**config.mk**
```make
export PLATFORM = asap7
export DESIGN_NAME = node_mac_seq
export DESIGN_NICKNAME = d
export VERILOG_FILES = /design/src/rtl/node_mac_seq.sv
export SDC_FILE = /design/constraint.sdc
export NUM_CORES = 2
export LEC_CHECK = 0
export ABC_AREA = 1
export BUFFER_PORTS_ARGS = -buffer_cell BUFx2_ASAP7_75t_R
export CAP_MARGIN = 20
export CORE_ASPECT_RATIO = 0.5
export CORE_MARGIN = 1
export CORE_UTILIZATION = 35
export CORNER = BC
export CTS_CLUSTER_SIZE = 24
export DETAILED_ROUTE_END_ITERATION = 7
export MAX_ROUTING_LAYER = M5
export PLACE_DENSITY = 0.57
export REMOVE_ABC_BUFFERS = 1
export SYNTH_ARGS = -nofsm -noshare
export SYNTH_HDL_FRONTEND = slang
export SYNTH_SLANG_ARGS = --single-unit
```
**constraint.sdc**
```tcl
# times in ps, capacitances in fF
create_clock -name clk -period 1202 [get_ports clk]
set_input_delay 0 -clock clk [delete_from_list [all_inputs] [get_ports clk]]
set_output_delay 0 -clock clk [all_outputs]
set_load 2 [all_outputs]
```
**src/rtl/node_mac_seq.sv**
```systemverilog
// Fully-connected neuron: sum(A[i]*Wt[i]) + bias, round half up, saturate, optional ReLU.
// Latency: vector accepted at edge 0, out_valid after edge N_IN+1; one vector per N_IN+3 cycles.
// Backpressure: in_ready only in IDLE; result held stable until out_ready; busy writes dropped.
module node_mac_seq #(
   parameter int N_IN = 10,
   parameter int W    = 16,
   parameter int FRAC = 8,
   parameter int RELU = 1,
   localparam int AW    = $clog2(N_IN+1),
   localparam int ACC_W = 2*W + $clog2(N_IN+1)
) (
   input  logic              clk,
   input  logic              reset,
   input  logic              in_valid,
   output logic              in_ready,
   input  logic [N_IN*W-1:0] in_data,
   input  logic              wt_we,
   input  logic [AW-1:0]     wt_addr,
   input  logic [W-1:0]      wt_data,
   output logic              wt_drop,
   output logic              out_valid,
   input  logic              out_ready,
   output logic [W-1:0]      out_data,
   output logic              busy
);

   typedef enum logic [1:0] {IDLE, MAC, RND, OUT} state_t;

   localparam logic signed [ACC_W:0] HALF = {{ACC_W{1'b0}}, 1'b1} << (FRAC-1);
   localparam logic signed [ACC_W:0] SMAX = {{(ACC_W-W+2){1'b0}}, {(W-1){1'b1}}};
   localparam logic signed [ACC_W:0] SMIN = {{(ACC_W-W+2){1'b1}}, {(W-1){1'b0}}};

   state_t                   state, state_nxt;
   logic signed [W-1:0]      wt  [N_IN];
   logic signed [W-1:0]      act [N_IN];
   logic signed [W-1:0]      bias;
   logic signed [ACC_W-1:0]  acc;
   logic        [AW-1:0]     idx;

   logic signed [W-1:0]      a_sel, w_sel, bias_eff, r_sat;
   logic signed [2*W-1:0]    prod;
   logic signed [ACC_W-1:0]  prod_ext, acc_init;
   logic signed [ACC_W:0]    rsum, rsh;

   assign in_ready  = (state == IDLE);
   assign busy      = (state != IDLE);
   assign out_valid = (state == OUT);

   always_ff @(posedge clk or negedge reset) begin
      if (!reset) state <= IDLE;
      else        state <= state_nxt;
   end

   always_comb begin
      state_nxt = state;
      case (state)
         IDLE:    if (in_valid) state_nxt = MAC;
         MAC:     if (idx == AW'(N_IN-1)) state_nxt = RND;
         RND:     state_nxt = OUT;
         OUT:     if (out_ready) state_nxt = IDLE;
         default: state_nxt = IDLE;
      endcase
   end

   always_comb begin
      a_sel = '0;
      w_sel = '0;
      for (int i = 0; i < N_IN; i++) begin
         if (idx == AW'(i)) begin
            a_sel = act[i];
            w_sel = wt[i];
         end
      end
   end

   assign prod     = (2*W)'(a_sel) * (2*W)'(w_sel);
   assign prod_ext = {{(ACC_W-2*W){prod[2*W-1]}}, prod};

   // A bias write coinciding with acceptance must already seed the accumulator.
   assign bias_eff = (wt_we && wt_addr == AW'(N_IN)) ? wt_data : bias;
   assign acc_init = {{(ACC_W-W-FRAC){bias_eff[W-1]}}, bias_eff, {FRAC{1'b0}}};

   always_comb begin
      rsum = {acc[ACC_W-1], acc} + HALF;
      rsh  = rsum >>> FRAC;
      if (rsh > SMAX)      r_sat = {1'b0, {(W-1){1'b1}}};
      else if (rsh < SMIN) r_sat = {1'b1, {(W-1){1'b0}}};
      else                 r_sat = rsh[W-1:0];
      if (RELU != 0 && r_sat[W-1]) r_sat = '0;
   end

   always_ff @(posedge clk or negedge reset) begin
      if (!reset) begin
         for (int i = 0; i < N_IN; i++) begin
            wt[i]  <= '0;
            act[i] <= '0;
         end
         bias     <= '0;
         acc      <= '0;
         idx      <= '0;
         out_data <= '0;
         wt_drop  <= 1'b0;
      end else begin
         wt_drop <= 1'b0;
         if (wt_we) begin
            if (state == IDLE) begin
               for (int i = 0; i < N_IN; i++)
                  if (wt_addr == AW'(i)) wt[i] <= wt_data;
               if (wt_addr == AW'(N_IN)) bias <= wt_data;
            end else if (wt_addr <= AW'(N_IN)) begin
               wt_drop <= 1'b1;
            end
         end
         case (state)
            IDLE: if (in_valid) begin
               for (int i = 0; i < N_IN; i++) act[i] <= in_data[i*W +: W];
               acc <= acc_init;
               idx <= '0;
            end
            MAC: begin
               acc <= acc + prod_ext;
               idx <= idx + AW'(1);
            end
            RND:     out_data <= r_sat;
            default: ;
         endcase
      end
   end

endmodule

```
==> metrics.md <==
| Metric | Value |
|---|---|
| Post-synth top area share | 31.49% |
| CP Buf/Inv Count | 4 |
| Seq. cell area | 149.4 um^2 |
| Complex-gate fraction of the synthesized area | 16.78% |
| Syn Area/Cell | 0.1258 um^2 |
| Clk root buf | BUFx16f |
| IO Pins | 205 |
| Worst endpoint data arrival time | 1166 ps |
| Clock period minus final worst setup slack | 1116 ps |
| CP max FO | 29 |
| Reg2Reg Depth | 28 |
| Hpwl dp | 9791 um |
| Async SR Flop Fraction | 100.0% |
| Yosys reg bits | 394 |
| Seq/Total Area, Yosys | 31.49% |
| Post-Syn Area | 474.3 um^2 |
| Die ar. | 1515 um^2 |
| Slew margin rel. | 13.93% |
| Placed inst area | 505.8 um^2 |
| Drt pass-1 iters | 4 |
| Ratio of cells with drive above 1 in the final layout | 36.37% |
| Crit path capture type | register |
| Vias in the first global route | 35.13k |
| R2R Setup Slk | 86 ps |
| Area Overhead vs Synth | 25.90% |
| Largest net degree at the start of global routing | 117 |
| Critical path origin | idx[1] |
| Port-buffer cells | 203 |
| Worst Hold Class | input port to register |
| Worst R2R Start | idx[1] |
| PnR worst setup slack | 86.08 ps |
| Least-Margin Pin Slew | 275.4 ps |
| Post-synthesis xor/xnor area fraction | 5.143% |
| Setup CP Type | register to register |
| Post-CTS setup buffers | 0 |
| Initial Util | 35.19% |
| Max incr delay on CP | 154 ps |
| Mapped Cells | 3770 |
| Final Max Slew Viols | 0 |
| Final Cell Area | 597.2 um^2 |
| Routability cong. | 0.6590 |
| Overflow after GRT | 0 |
| Inst Count DP | 4523 |
| R2R Path End | acc[32] |
| Drt wl/cell | 2.472 um |
| Final Hold Viols | 0 |
| Largest family of logic cells by synthesized area | simple AND/OR/NAND/NOR gates |
| Multi-input gate area | 278.0 um^2 |
| Antenna diodes | 0 |
| Filler cells | 6554 |
| CTS tree | built |
| CTS Sinks | 394 |
| Die Width | 54.06 um |
| Outcome | finished clean |
| CTS Buf Count | 22 |
| Clk buf depth | 3 |
| Clk_skew | 11.28 ps |
| Yosys cell types | 44 |
| Count leader, synth | INVx1 |
| First-pass GRT wire length | 20260 um |
| Worst EP required | 1252 ps |
| DRT Wirelength | 13950 um |
| Setup TNS | 0 ps |
| Max-Cap Viols | 0 |
| Later-pin clock latency in the skew report | 73 ps |
| Fin nets | 5813 |
| Total number of vias | 38.83k |
| CP startpoint kind | register |
| Cell mode on critical path | FAx1 |
| YS warnings | 1 |
| CP Depth | 28 |
| Total GRT Usage | 13.83% |
| DRT iter0 DRCs | 929 |
| Top cells by area, synth | DFFASRHQNx1 (31%), FAx1 (12%), NOR2x1 (9.8%) |
| Peak Freq | 896.1 MHz |
| Core ar. | 1348 um^2 |
| Top FF cell, synth | DFFASRHQNx1 |
| Crit path max-delay cell type | FAx1 |
| Unrepaired setup endpoints after global routing | no |
| CP top delay family | adder cells |
| Cell taking the most area after synthesis | DFFASRHQNx1 |
| Post-synthesis simple-gate area fraction | 24.09% |
| Placement Setup Slack | 109.5 ps |
| Final cell count without fillers | 5641 |
| Vias per inst | 6.883 |
| Final setup viols | 0 |
| Ratio of final minimum period to clock period | 92.84% |
| Clock Pin Slew Worst Setup and Hold Paths | 14 ps |
| Post-DRT Antenna Nets | 0 |
| H-tree depth | 1 |
| Setup crit end | acc[32] |
| Die Y | 28.03 um |
| Post-synthesis adder-cell area fraction | 12.57% |
| Num rows | 96 |
| Synth top cells by count | INVx1 (771), NOR2x1 (534), DFFASRHQNx1 (394), NAND2x1 (338), AO21x1 (289) |
| Number of remaining DRC errors | 0 |
## metal layers
metal	up-vias	wire [um]	track usage (%)
M1	13700	-	-
M2	22180	5081	25.88
M3	2637	7041	22.13
M4	312	1458	2.226
M5	0	364	1.467
M6	0	0	-
M7	-	0	-
## tightest hold or removal path, stage by stage
cell and delay, ps:
BUFx2 10, BUFx2 12, BUFx2 12, BUFx2 12, BUFx2 12, OA21x2 15
BUFx2 12
## metrics by stage
step           util (%)  hold WS [ps]
3_3_place_gp      37.41         14.09
2_1_floorplan         -        -16.90
3_5_place_dp      37.52         14.08
4_1_cts           43.37        -31.76
6_report          44.30         3.858
5_1_grt           44.30        0.2062
## cell type report
type | count | share of cell area [%]
Clock buffer | 29 | 1.763
Clock inverter | 5 | 0.2490
Inverter | 779 | 5.740
Multi-Input combinational cell | 2435 | 46.55
Sequential cell | 394 | 25.01
Tap cell | 290 | 1.416
Tie cell | 395 | 2.893
Timing Repair Buffer | 1314 | 16.38
## cells by family (layout without fill, tap and decap cells)
group           after synthesis  count (layout)
compound gates              764             764
xor+xnor                    152             152
fa+ha+maj                   295             295
buf+inv                     939            2127
flops                       394             394
other cells                   2             395
simple gates               1224            1224
## cell usage in the layout, fill, tap and decap left out, types with 5 or more instances in the layout
cell and count:
AO32x1 32, XNOR2x2 15, AND3x1 70, OA21x2 224
FAx1 287, AO221x1 25, NAND3x1 46, OAI21x1 70
NOR2x2 16, NOR2x1 534, TIEHIx1 394, AND2x2 135
NAND2x1 337, OA211x2 9, NAND2x2 22, BUFx24 19
OAI22x1 8, AOI21x1 73, MAJx2 8, BUFx2 1286
OR2x2 22, DFFASRHQNx1 394, BUFx12 5, AO21x1 289
AOI22x1 27, OR4x1 9, OR5x1 15, XOR2x2 136
BUFx3 17, INVx1 771, NOR3x1 13
## sequential cells by signal (all words and copies together), names as in the netlist
name      count
act         160
wt          160
acc          36
bias         16
out_data     15
idx           4
state         2
wt_drop       1
## how the worst min path moves through the flow
stage	from	end	slack, ps	depth (start not counted)
3_5_place_dp	wt_we	wt_drop	14	2
3_3_place_gp	wt_we	wt_drop	14	2
2_1_floorplan	reset	acc[0]	-17	0
5_1_grt	in_data[53]	act[101]	0.2	7
6_report	in_data[106]	act[58]	4	7
4_1_cts	in_data[103]	act[55]	-32	5
## timing repair
action	CTS	global route
hold endpoints to repair	449	89
setup endpoints to repair	0	0
hold buffers	914	169
Power is left out: the tool's default activity adds up to more than one toggle a clock period on the data nets, which glitch-free logic cannot reach.
